**config.mk**
```make
export PLATFORM = ihp-sg13g2
export DESIGN_NAME = compr_tree_pipe
export DESIGN_NICKNAME = d
export VERILOG_FILES = /design/src/rtl/compr_pkg.sv /design/src/rtl/compr_node.sv /design/src/rtl/compr_tree_pipe.sv
export SDC_FILE = /design/constraint.sdc
export NUM_CORES = 1
export LEC_CHECK = 0
export BUFFER_PORTS_ARGS = -buffer_cell sg13g2_buf_4
export CAP_MARGIN = 20
export CORE_MARGIN = 25
export CORE_UTILIZATION = 30
export CTS_CLUSTER_SIZE = 6
export DETAILED_ROUTE_END_ITERATION = 8
export GPL_ROUTABILITY_DRIVEN = 0
export GPL_TIMING_DRIVEN = 0
export HOLD_SLACK_MARGIN = 0.05
export PLACE_DENSITY_LB_ADDON = 0.15
export SYNTH_ARGS = -nofsm -noshare
export SYNTH_HDL_FRONTEND = slang
export SYNTH_SLANG_ARGS = --single-unit
```
**constraint.sdc**
```tcl
create_clock -name clk -period 1.5 [get_ports clk]
set_clock_uncertainty 0.15 [all_clocks]
set_input_delay 0.075 -clock clk [delete_from_list [all_inputs] [get_ports clk]]
set_output_delay 0.075 -clock clk [all_outputs]
set_load 0.01 [all_outputs]
```
**src/rtl/compr_pkg.sv**
```systemverilog
// rtl/compr_pkg.sv - shared sizing helpers and segment field offsets for the compare tree
package compr_pkg;

    // The rule ID always occupies the low bits of a segment.
    localparam int ID_LSB = 0;

    // Ceiling log2; clog2(1) = 0 so a single segment needs no tree levels.
    function automatic int clog2(input int n);
        int r;
        r = 0;
        while ((1 << r) < n) r = r + 1;
        return r;
    endfunction

    // Priority sits directly above the rule ID.
    function automatic int prio_lsb(input int idwid);
        return idwid;
    endfunction

    // Match flag is the top bit of a segment.
    function automatic int match_bit(input int idwid, input int priwid);
        return idwid + priwid;
    endfunction

    // Number of live nodes entering tree level lvl.
    function automatic int level_nodes(input int nseg, input int lvl);
        return (nseg + (1 << lvl) - 1) >> lvl;
    endfunction

endpackage

```
**src/rtl/compr_node.sv**
```systemverilog
// rtl/compr_node.sv - combinational two-segment compare, left operand wins every tie
module compr_node
    import compr_pkg::*;
#(
    parameter int IDWID    = 8,
    parameter int PRIWID   = 8,
    parameter int IXW      = 4,
    parameter int PRIO_MAX = 1,
    parameter int SEGW     = 1 + PRIWID + IDWID
) (
    input  logic [SEGW-1:0] i_Seg_A,
    input  logic [IXW-1:0]  i_Idx_A,
    input  logic [SEGW-1:0] i_Seg_B,
    input  logic [IXW-1:0]  i_Idx_B,
    output logic [SEGW-1:0] o_Seg,
    output logic [IXW-1:0]  o_Idx
);

    localparam int MATCH_BIT = match_bit(IDWID, PRIWID);
    localparam int PRIO_LSB  = prio_lsb(IDWID);

    logic              w_match_a;
    logic              w_match_b;
    logic [PRIWID-1:0] w_prio_a;
    logic [PRIWID-1:0] w_prio_b;
    logic              w_b_better;
    logic              w_pick_b;

    assign w_match_a = i_Seg_A[MATCH_BIT];
    assign w_match_b = i_Seg_B[MATCH_BIT];
    assign w_prio_a  = i_Seg_A[PRIO_LSB +: PRIWID];
    assign w_prio_b  = i_Seg_B[PRIO_LSB +: PRIWID];

    // Strict compare so equal priorities fall back to the left (lower index) operand.
    assign w_b_better = (PRIO_MAX != 0) ? (w_prio_b > w_prio_a) : (w_prio_b < w_prio_a);

    // Right wins only if it alone matches, or both match and it is strictly better.
    assign w_pick_b = (w_match_b && !w_match_a) || (w_match_a && w_match_b && w_b_better);

    assign o_Seg = w_pick_b ? i_Seg_B : i_Seg_A;
    assign o_Idx = w_pick_b ? i_Idx_B : i_Idx_A;

endmodule

```
**src/rtl/compr_tree_pipe.sv**
```systemverilog
// rtl/compr_tree_pipe.sv - registered binary reduction of NSEG match segments to one winner
module compr_tree_pipe
    import compr_pkg::*;
#(
    parameter int NSEG     = 13,
    parameter int IDWID    = 8,
    parameter int PRIWID   = 8,
    parameter int PRIO_MAX = 1,
    parameter int SEGW     = 1 + PRIWID + IDWID,
    parameter int IXW      = (clog2(NSEG) > 0) ? clog2(NSEG) : 1
) (
    input  logic                 clk,
    input  logic                 rst,
    input  logic                 i_Valid,
    input  logic                 i_Hold,
    input  logic [NSEG*SEGW-1:0] i_Seg_Vector,
    output logic                 o_Valid,
    output logic [SEGW-1:0]      o_Compare_Result,
    output logic [IXW-1:0]       o_Win_Index,
    output logic                 o_Hit
);

    localparam int L         = clog2(NSEG);
    localparam int MATCH_BIT = match_bit(IDWID, PRIWID);

    // Taps: the registered node set feeding each level; tap L is the final result.
    logic [SEGW-1:0] w_tap_seg [0:L][0:NSEG-1];
    logic [IXW-1:0]  w_tap_idx [0:L][0:NSEG-1];
    logic [L:0]      w_tap_vld;

    logic [SEGW-1:0] r_seg0 [0:NSEG-1];
    logic            r_vld0;

    // Stage 0: capture the raw segment vector and its valid unless the pipe is held.
    always_ff @(posedge clk) begin
        if (rst) begin
            r_vld0 <= 1'b0;
            for (int k = 0; k < NSEG; k++) r_seg0[k] <= '0;
        end else if (!i_Hold) begin
            r_vld0 <= i_Valid;
            for (int k = 0; k < NSEG; k++) r_seg0[k] <= i_Seg_Vector[k*SEGW +: SEGW];
        end
    end

    assign w_tap_vld[0] = r_vld0;

    for (genvar k = 0; k < NSEG; k++) begin : g_tap0
        assign w_tap_seg[0][k] = r_seg0[k];
        assign w_tap_idx[0][k] = IXW'(k);
    end

    for (genvar lvl = 0; lvl < L; lvl++) begin : g_lvl
        localparam int NIN  = level_nodes(NSEG, lvl);
        localparam int NOUT = level_nodes(NSEG, lvl + 1);

        logic [SEGW-1:0] w_nxt_seg [0:NOUT-1];
        logic [IXW-1:0]  w_nxt_idx [0:NOUT-1];
        logic [SEGW-1:0] r_seg     [0:NOUT-1];
        logic [IXW-1:0]  r_idx     [0:NOUT-1];
        logic            r_vld;

        for (genvar j = 0; j < NOUT; j++) begin : g_node
            if (j < NIN / 2) begin : g_pair
                compr_node #(
                    .IDWID    (IDWID),
                    .PRIWID   (PRIWID),
                    .IXW      (IXW),
                    .PRIO_MAX (PRIO_MAX),
                    .SEGW     (SEGW)
                ) u_node (
                    .i_Seg_A (w_tap_seg[lvl][2*j]),
                    .i_Idx_A (w_tap_idx[lvl][2*j]),
                    .i_Seg_B (w_tap_seg[lvl][2*j+1]),
                    .i_Idx_B (w_tap_idx[lvl][2*j+1]),
                    .o_Seg   (w_nxt_seg[j]),
                    .o_Idx   (w_nxt_idx[j])
                );
            end else begin : g_pass
                // Unpaired last node is forwarded untouched rather than compared with itself.
                assign w_nxt_seg[j] = w_tap_seg[lvl][2*j];
                assign w_nxt_idx[j] = w_tap_idx[lvl][2*j];
            end
        end

        // Level register: advance this level's winners and valid unless held.
        always_ff @(posedge clk) begin
            if (rst) begin
                r_vld <= 1'b0;
                for (int j = 0; j < NOUT; j++) begin
                    r_seg[j] <= '0;
                    r_idx[j] <= '0;
                end
            end else if (!i_Hold) begin
                r_vld <= w_tap_vld[lvl];
                for (int j = 0; j < NOUT; j++) begin
                    r_seg[j] <= w_nxt_seg[j];
                    r_idx[j] <= w_nxt_idx[j];
                end
            end
        end

        assign w_tap_vld[lvl+1] = r_vld;

        for (genvar j = 0; j < NSEG; j++) begin : g_tap
            if (j < NOUT) begin : g_live
                assign w_tap_seg[lvl+1][j] = r_seg[j];
                assign w_tap_idx[lvl+1][j] = r_idx[j];
            end else begin : g_dead
                assign w_tap_seg[lvl+1][j] = '0;
                assign w_tap_idx[lvl+1][j] = '0;
            end
        end
    end

    assign o_Valid          = w_tap_vld[L];
    assign o_Compare_Result = w_tap_seg[L][0];
    assign o_Win_Index      = w_tap_idx[L][0];
    assign o_Hit            = w_tap_vld[L] & w_tap_seg[L][0][MATCH_BIT];

endmodule

```
==> flow_summary.toml, run 1 <==
[pwr]
clkPwrFrac = 0.410
p_seq_frac = 0.491
internal-power_w = 0.03154
p_switching_w = 0.006951
cellPowerDensity_mw_per_mm2 = 558.6
switching_share = 0.1805
p_leak_nw = 5555
vdd_drop_max_uv = 15990
p_comb_frac = 0.099

[synth]
ys_seq_area_frac = 0.5356
synth_flop_cell = "dfrbpq_1"
synth_cells = 2862
ys.warnings.count = 2
syn_area_mm2 = 0.04510
ys_seq_elements = 493
avgSynthCellArea_um2 = 15.76
synth_cell_type_count = 33

[outcome]
violations = "fanout limit, setup timing"
status = "complete, but fails checks"

[route]
wl_per_cell_um = 32.24
metal3_length_mm = 63.51
vias_per_cell = 5.474
drtIter0Drc = 1304
wl_metal4_mm = 4.810
drt-pass1-iter-count = 6
drt-metal2-wl_mm = 73.26
ant_nets = 0
drcViolationCount = 0
via_count = 24040
drt_wl_total_mm = 141.6

[floorplan]
start_util = 0.3023
die_h_um = 437.7
rows = 102
taps = 0
io_pins = 248
die-area_mm2 = 0.1916
fp.coreArea_mm2 = 0.1492
die_w_um = 437.7

[finish]
mostFrequentLayoutCell = "nand2_1"
drive_gt1_frac = 0.1719
antenna_cells = 0
layout.nets = 4604
area_delta_synth_final_pct = 52.84
most-common-layout-cells = "nand2_1, tiehi, dfrbpq_1"
nFillCells = 8799
fin_area_mm2 = 0.06892

[setup_path]
cp_max_fo = 5
critical_path_arrival_ns = 1.78
critPathRequiredTime_ns = 1.57
crit_chain = "nand2b_2 > a221oi_1 > or3_1 > nor3_2 > a221oi_1 > buf_4 > buf_8 > buf_16 > mux2_1 > a21oi_2"
worst_setup_path_end_kind = "flop"
worstSetupPathType = "reg -> reg"
critPathSlowestCell = "dfrbpq_2"
start_kind = "flop"
crit_top_cell = "a221oi_1"
cpPeakStageDelay_ns = 0.18

[grt]
gr-total-overflow = 0
grt_pass1_wl_mm = 197.7
grt_max_degree = 17
first_global_vias = 24990
antenna_found_initial = 2
grt_usage = 0.09347

[clock_tree]
cts_buffers = 100
cts_tree = "done"
path_clk_slew_ns = 0.02
htree_levels = 4
cts.sinks = 493
cts.path.max_buffers = 3
clockRootBuffer = "buf_16"
clk_latency_ns = 0.36

[timing]
finalCriticalPeriod_ns = 1.707
min_period_over_period = 1.138
fmax_mhz = 586.0
drv_fanout = 1
hold_violations = 0
rsz0062_at_grt = "true"
worst_pin_slew_ns = 0.4226
setup-tns-final_ns = -11.83
slew_violations = 0
max_slew_margin = 0.8315
setup_violations = 142
layout_setup_ws_ns = -0.2065

[placement]
post_dp_cell_area_mm2 = 0.05365
post-dp-hpwl_mm = 109.6
dp_slack_ns = -1.006
place.port_buffers = 245

[flow_run]
max-cap-violations = 0

[min_path]
hp-class = "in -> reg"
-- sequential cells by signal (all words and copies together) (netlist names) --
register	cells
g_lvl.r_seg	238
r_seg0	221
g_lvl.r_idx	29
g_lvl.r_vld	3
o_Valid	1
r_vld0	1
-- area by class of cell --
| type | count | area [µm²] | share of cell area |
|---|---|---|---|
| tie | 493 | 3578 | 0.05191 |
| multi-input combinational | 1998 | 18860 | 0.2737 |
| timing repair buffer | 959 | 13990 | 0.2029 |
| buffer | 224 | 2428 | 0.03522 |
| sequential | 493 | 24290 | 0.3525 |
| inverter | 110 | 629.6 | 0.009135 |
| clock buffer | 113 | 5126 | 0.07437 |
| clock inverter | 2 | 16.33 | 0.0002369 |
-- critical path, delay by kind of cell, from the launching register on --
kind                   cells  cell delay, ns
flip-flops                 1            0.18
AND/OR/NAND/NOR            3            0.34
multiplexers               1            0.18
buffers and inverters      3            0.32
AO/OA/AOI/OAI              3            0.40
-- through the flow --
step | hold WS (ns) | util | instances | power [W]
4_1_cts | 0.05050 | 0.4390 | 4246 | 0.03813
2_1_floorplan | 0.03540 | - | 3354 | 0.02027
3_5_place_dp | 0.1060 | 0.3597 | 3796 | 0.02153
3_3_place_gp | 0.1036 | 0.3501 | 3599 | 0.02134
6_report | 0.1179 | 0.4621 | 4392 | 0.03850
5_1_grt | 0.05045 | 0.4621 | 4392 | 0.03956
-- power groups by stage --
stage | logic [W] | registers (W) | clock network [W]
5_1_grt | 0.00416 | 0.0190 | 0.0164
3_5_place_dp | 0.00256 | 0.0190 | 0
2_1_floorplan | 0.00147 | 0.0188 | 0
6_report | 0.00382 | 0.0189 | 0.0158
4_1_cts | 0.00336 | 0.0189 | 0.0159
3_3_place_gp | 0.00238 | 0.0190 | 0
-- worst paths after layout --
path | start | to | slack [ns] | cells after the start
worst min-delay path | rst | r_seg0[0][7]$_SDFFCE_PN0P_ | 0.12 | 4
worst max register to register | r_seg0[0][114]$_SDFFCE_PN0P_ | g_lvl[0].r_seg[3][14]$_SDFFCE_PN0P_ | -0.21 | 10
worst max-delay path | r_seg0[0][114]$_SDFFCE_PN0P_ | g_lvl[0].r_seg[3][14]$_SDFFCE_PN0P_ | -0.21 | 10
worst min register to register | g_lvl[0].r_idx[6][2]$_DFFE_PP_ | g_lvl[1].r_idx[3][2]$_SDFFCE_PN0P_ | 0.14 | 2
-- synth_stat cells, types with 3 or more instances --
master	count	area [µm²]
nand2_1	677	4913
dfrbpq_1	493	24150
a21oi_1	316	2867
buf_1	191	1386
nand3_1	152	1379
nor2_1	144	1045
o21ai_1	132	1198
inv_1	110	598.8
and2_1	97	880.0
nor3_1	75	680.4
nand4_1	60	653.2
mux2_1	58	1052
nand3b_1	55	698.5
nand2b_1	48	435.5
nor4_1	44	479.0
buf_2	38	344.7
a21o_1	32	406.4
a221oi_1	28	406.4
nor2b_1	25	226.8
a22oi_1	23	249.5
buf_8	16	377.4
buf_4	15	217.7
xnor2_1	10	145.2
and3_1	7	88.91
xor2_1	4	58.06
or2_1	3	27.22
-- layer usage --
metal,vias up,track usage,share of wire
Metal5,-,0,0.00011
Metal4,8,0.004120,0.034
Metal3,430,0.1551,0.45
Metal2,11040,0.2209,0.52
Metal1,12570,-,-
-- kinds of logic (layout without fill, tap and decap cells) --
group | after synthesis | count (layout) | share of synthesized area
buffers and inverters | 370 | 1408 | 0.06486
XOR/XNOR | 14 | 14 | 0.004506
AO/OA/AOI/OAI | 533 | 533 | 0.1143
AND/OR/NAND/NOR | 1393 | 1393 | 0.2572
flip-flops | 493 | 493 | 0.5356
multiplexers | 58 | 58 | 0.02334
other | 1 | 493 | 0.0001609
-- repair_timing --
item | CTS | global route
setup buffers | 128 | 58
endpoints found under the setup margin | 322 | 221
pin swaps | 156 | 146
hold endpoints to repair | 237 | 112
resized for setup | 320 | 181
gates cloned | 0 | 0
hold buffers | 247 | 112
No activity file was read; power rests on OpenSTA's default activity.
==> inputs of run 2 (changes only) <==
--- a/config.mk
+++ b/config.mk
@@ -8,13 +8,14 @@
 export BUFFER_PORTS_ARGS = -buffer_cell sg13g2_buf_4
 export CAP_MARGIN = 20
 export CORE_MARGIN = 25
-export CORE_UTILIZATION = 30
+export CORE_UTILIZATION = 36
 export CTS_CLUSTER_SIZE = 6
 export DETAILED_ROUTE_END_ITERATION = 8
 export GPL_ROUTABILITY_DRIVEN = 0
 export GPL_TIMING_DRIVEN = 0
 export HOLD_SLACK_MARGIN = 0.05
 export PLACE_DENSITY_LB_ADDON = 0.15
+export SETUP_SLACK_MARGIN = 0.2
 export SYNTH_ARGS = -nofsm -noshare
 export SYNTH_HDL_FRONTEND = slang
 export SYNTH_SLANG_ARGS = --single-unit
==> constraint.sdc (replaced) <==
create_clock -name clk -period 1.96 [get_ports clk]
set_clock_uncertainty 0.15 [all_clocks]
set_input_delay 0.098 -clock clk [delete_from_list [all_inputs] [get_ports clk]]
set_output_delay 0.098 -clock clk [all_outputs]
set_load 0.01 [all_outputs]
==> run 2 against run 1 <==
The run ends with fanout limit unresolved. Critical path depth increased by 7. Global-route usage increased by 0.79 points. Non-clock buffer count decreased by 204. Utilization increased by 5.1 points. Flip-flop and latch count unchanged. Routed wire length decreased by 8.1%. Hold slack improved by 0.0071 ns. Clock power decreased by 24%. Critical path type unchanged.
==> flow_summary.toml, run 2 (same netlist as run 1, synthesis figures left out) <==
[finish]
antenna_cells = 0
finalNonFillerCells = 4188
mostFrequentLayoutCell = "nand2_1"
reg_top3 = "g_lvl.r_seg: 238 flops, r_seg0: 221 flops, g_lvl.r_idx: 29 flops"
area_delta_synth_final_pct = 41.40
drive_gt1_frac = 0.1306
layout.nets = 4400
largest_reg_flops = 238
most-common-layout-cells = "nand2_1, tiehi, dfrbpq_1"
utilization = 0.5134
regMostFlops = "g_lvl.r_seg"

[route]
drt_wl_total_mm = 130.2
top_layer = "Metal5"
drt-pass1-iter-count = 5
wl_per_cell_um = 31.08
metal3_length_mm = 62.24
drtIter0Drc = 1311
ant_nets = 0
drcViolationCount = 0
via_count = 22990
wl_metal4_mm = 3.278
drt-metal2-wl_mm = 64.60
vias_per_cell = 5.490

[setup_path]
critPathLaunch = "r_seg0[0][31]$_SDFFCE_PN0P_"
critPathRequiredTime_ns = 2.04
start_kind = "flop"
crit_chain = "buf_8 > nor2b_2 > a221oi_1 > a21o_2 > a221oi_1 > buf_1 > buf_1 > buf_1 > buf_1 > buf_1 > buf_1 > buf_1 > buf_1 > buf_2 > nand2b_1 > nand3_1 > a21o_1"
rr_worst_depth = 17
worst_setup_path_end_kind = "flop"
r2r_start = "r_seg0[0][31]$_SDFFCE_PN0P_"
critPathSlowestCell = "dfrbpq_1"
r2r_end = "g_lvl[0].r_idx[0][0]$_SDFFCE_PN0P_"
crit_top_cell = "buf_1"
cpPeakStageDelay_ns = 0.18
worstSetupPathType = "reg -> reg"
critical_path_arrival_ns = 1.96
r2r_setup_slack_ns = 0.08
cp_max_fo = 3

[placement]
post-dp-hpwl_mm = 105.0
placedCellCount = 3796
place.port_buffers = 245

[timing]
slew_violations = 0
hold_ws_ns = 0.1249
drv_fanout = 1
rsz0062_at_grt = "true"
setup_violations = 0
max_slew_margin = 0.8300
fmax_mhz = 531.5
setup-tns-final_ns = 0
hold_violations = 0
min_period_over_period = 0.9600
worst_pin_slew_ns = 0.4264
finalCriticalPeriod_ns = 1.882

[clock_tree]
clk_latency_ns = 0.35
cts.sinks = 493
cts.path.max_buffers = 3
cts_buffers = 100
clockRootBuffer = "buf_16"
htree_levels = 4
cts_tree = "done"
path_clk_slew_ns = 0.02

[pwr]
vdd_drop_max_uv = 24300
p_switching_w = 0.005108
internal-power_w = 0.02370
p_leak_nw = 4208
power_w = 0.02881
switching_share = 0.1773
p_seq_frac = 0.500
p_comb_frac = 0.084
cellPowerDensity_mw_per_mm2 = 451.9
clkPwrFrac = 0.416

[grt]
first_global_vias = 23990
grt_usage = 0.1014
grt_pass1_wl_mm = 185.8
gr-total-overflow = 0
antenna_found_initial = 0
grt_max_degree = 17

[floorplan]
die_h_um = 403.9
taps = 0
die_w_um = 403.9
io_pins = 248
die-area_mm2 = 0.1632
fp.coreArea_mm2 = 0.1242
rows = 93
start_util = 0.3631

[min_path]
hold_start = "i_Hold"
hp-class = "in -> reg"
worstHoldPathCells = 5
whs_endpoint = "g_lvl[1].r_seg[3][9]$_SDFFCE_PN0P_"

[outcome]
status = "complete, but fails checks"
violations = "fanout limit"

[flow_run]
max-cap-violations = 0
==> run 2: worst max-delay path, delay by kind of cell, from the launching register on <==
kind	cells	cell delay [ns]
buffers and inverters	10	0.73
AOI/OAI and AO/OA	4	0.49
and+or+nand+nor	3	0.22
DFF	1	0.18
==> run 2: what timing repair did <==
action,CTS,global route
hold buffers,223,0
hold endpoints to repair,224,0
pin swaps,13,62
setup endpoints to repair,196,235
gates resized for setup,49,125
setup buffers,26,28
==> run 2: per-stage QoR <==
| stage | cell area, µm² | setup slack [ns] |
|---|---|---|
| final | 63770 | 0.07837 |
| after CTS | 62760 | 0.1991 |
| after global placement | 52220 | 0.1674 |
| after detailed placement | 53650 | -0.5493 |
| after global routing | 63770 | -0.01726 |
| after floorplan | 48670 | 0.4679 |
==> run 2: final cells by class <==
| type | count | area (µm²) |
|---|---|---|
| fill | 7134 | 60430 |
| sequential | 493 | 24190 |
| multi-input combinational | 1998 | 18190 |
| timing repair buffer | 719 | 9556 |
| clock buffer | 113 | 5126 |
| tie | 493 | 3578 |
| buffer | 260 | 2511 |
| inverter | 110 | 604.2 |
| clock inverter | 2 | 16.33 |
==> run 2: layer usage <==
| metal | GRT usage | vias to the layer above |
|---|---|---|
| Metal2 | 0.2315 | 10420 |
| Metal3 | 0.1769 | 397 |
| Metal1 | - | 12170 |
| Metal5 | 0 | - |
| Metal4 | 0.001924 | 8 |
==> run 2: worst max path at each step <==
stage / to / slack (ns) / cells past startpoint
after detailed placement: r_seg0[0][133]$_SDFFCE_PN0P_ / -0.55 / 10
after global placement: r_seg0[0][134]$_SDFFCE_PN0P_ / 0.17 / 6
after CTS: g_lvl[0].r_seg[0][9]$_SDFFCE_PN0P_ / 0.20 / 15
after floorplan: g_lvl[0].r_seg[3][11]$_SDFFCE_PN0P_ / 0.47 / 10
final: g_lvl[0].r_idx[0][0]$_SDFFCE_PN0P_ / 0.08 / 17
after global routing: g_lvl[0].r_idx[0][0]$_SDFFCE_PN0P_ / -0.02 / 17
==> run 2: power by group through the flow <==
stage / Sequential, W / Combinational (W) / Clock, W
final: 0.0144 / 0.00242 / 0.0120
after global routing: 0.0144 / 0.00264 / 0.0125
after CTS: 0.0144 / 0.00227 / 0.0121
after detailed placement: 0.0145 / 0.00194 / 0
after global placement: 0.0145 / 0.00179 / 0
after floorplan: 0.0144 / 0.00113 / 0
==> inputs of run 3 (changes only) <==
==> constraint.sdc (replaced) <==
create_clock -name clk -period 1.65 [get_ports clk]
set_clock_uncertainty 0.15 [all_clocks]
set_input_delay 0.0825 -clock clk [delete_from_list [all_inputs] [get_ports clk]]
set_output_delay 0.0825 -clock clk [all_outputs]
set_load 0.01 [all_outputs]
==> run 3 against run 2 <==
The flow finishes with violations (fanout limit, setup timing). Flip-flop and latch count unchanged. Via count increased by 3.3%. Routed wire length rose by 1.8%. Sequential power rose by 19%. Die area did not move. Maximum frequency up 10%. Critical path depth shrank 5. Final area is 6.6% higher. Clock-buffer cell count stayed put. Clock power grew 19%.
==> flow_summary.toml, run 3 (same netlist as run 1, synthesis figures left out) <==
[outcome]
status = "complete, but fails checks"
violations = "fanout limit, setup timing"

[floorplan]
die_w_um = 403.9
fp.coreArea_mm2 = 0.1242
rows = 93
die-area_mm2 = 0.1632
taps = 0
die_h_um = 403.9
io_pins = 248
start_util = 0.3631

[placement]
placedCellCount = 3796
place.port_buffers = 245
post-dp-hpwl_mm = 103.7
dp_slack_ns = -0.6579

[grt]
antenna_found_initial = 1
grt_usage = 0.1024
grt_pass1_wl_mm = 188.5
grt_max_degree = 17
gr-total-overflow = 0
first_global_vias = 24080

[timing]
fmax_mhz = 586.7
slew_violations = 0
drv_fanout = 1
layout_setup_ws_ns = -0.05454
hold_ws_ns = 0.1373
finalCriticalPeriod_ns = 1.705
max_slew_margin = 0.8464
min_period_over_period = 1.033
hold_violations = 0
rsz0062_at_grt = "true"
setup_violations = 21
worst_pin_slew_ns = 0.3852

[pwr]
p_leak_nw = 4065
vdd_drop_max_uv = 15690
power_w = 0.03493
cellPowerDensity_mw_per_mm2 = 514.0

[finish]
regMostFlops = "g_lvl.r_seg"
area_delta_synth_final_pct = 50.69
layout.nets = 4494
mostFrequentLayoutCell = "nand2_1"
largest_reg_flops = 238
drive_gt1_frac = 0.1822
finalNonFillerCells = 4282
reg_top3 = "g_lvl.r_seg: 238 flops, r_seg0: 221 flops, g_lvl.r_idx: 29 flops"
most-common-layout-cells = "nand2_1, tiehi, dfrbpq_1"
utilization = 0.5472
antenna_cells = 0

[route]
drcViolationCount = 0
wl_metal4_mm = 5.306
drt_wl_total_mm = 132.5
drt-metal2-wl_mm = 70.64
metal3_length_mm = 56.58
via_count = 23750
ant_nets = 0
drtIter0Drc = 1346
vias_per_cell = 5.547
wl_per_cell_um = 30.95
drt-pass1-iter-count = 5

[setup_path]
cp_max_fo = 8
worst_setup_path_end_kind = "flop"
worstSetupPathType = "reg -> reg"
critical_path_arrival_ns = 1.77
critPathRequiredTime_ns = 1.72
start_kind = "flop"

[clock_tree]
cts.path.max_buffers = 3
cts_tree = "done"
clockRootBuffer = "buf_16"
path_clk_slew_ns = 0.02
cts_buffers = 100
htree_levels = 4
cts.sinks = 493
clk_latency_ns = 0.35

[flow_run]
max-cap-violations = 0

[min_path]
hp-class = "reg -> reg"
-- run 3: worst paths after layout --
path	cells past startpoint	slack [ns]	start	endpoint
worst max-delay path	12	-0.05	g_lvl[1].r_seg[2][13]$_SDFFCE_PN0P_	g_lvl[2].r_seg[0][24]$_SDFFCE_PN0P_
worst min-delay path	2	0.14	g_lvl[3].r_seg[0][14]$_SDFFCE_PN0P_	g_lvl[3].r_seg[0][14]$_SDFFCE_PN0P_
worst max register to register	12	-0.05	g_lvl[1].r_seg[2][13]$_SDFFCE_PN0P_	g_lvl[2].r_seg[0][24]$_SDFFCE_PN0P_
worst min register to register	2	0.14	g_lvl[3].r_seg[0][14]$_SDFFCE_PN0P_	g_lvl[3].r_seg[0][14]$_SDFFCE_PN0P_
-- run 3: critical path: stages (launching register included) --
cell and delay (ns):
dfrbpq_1 0.18, buf_8 0.08, xnor2_1 0.08, nand4_1 0.18
buf_1 0.12, a21oi_2 0.07, a21o_1 0.13, buf_8 0.08
buf_16 0.07, buf_16 0.06, buf_16 0.06, nand4_1 0.21
nand3_1 0.09
-- run 3: final cells by class --
| cell class | count | area (µm²) |
|---|---|---|
| inverter | 110 | 627.8 |
| fill | 6768 | 56240 |
| timing repair buffer | 813 | 12290 |
| tie | 493 | 3578 |
| clock buffer | 113 | 5126 |
| buffer | 260 | 3146 |
| multi-input combinational | 1998 | 18930 |
| clock inverter | 2 | 16.33 |
| sequential | 493 | 24240 |
-- run 3: where the power goes --
part	internal [W]	switching, W	total (W)
registers	0.0169	0.000278	0.0171
logic	0.00189	0.00161	0.00350
clock network	0.00992	0.00436	0.0143
-- run 3: metrics by stage --
stage / setup TNS, ns / cell area (µm²)
6_report: -0.4539 / 67950
3_3_place_gp: -4.967 / 52230
4_1_cts: -0.03611 / 66230
5_1_grt: -5.255 / 67950
3_5_place_dp: -138.62 / 53660
2_1_floorplan: 0 / 48680
-- run 3: metal layers --
layer	track usage	vias up	part of all wire
Metal1	-	12360	-
Metal3	0.1600	601	0.43
Metal4	0.003948	4	0.040
Metal2	0.2548	10790	0.53
Metal5	0	-	0.00017
-- run 3: timing repair --
action                                  4_1_cts  5_1_grt
setup buffers                                94       51
hold buffers                                226        0
endpoints found under the hold margin       227        0
resized for setup                           384      162
endpoints found under the setup margin      368      267
pin swaps                                   186      149
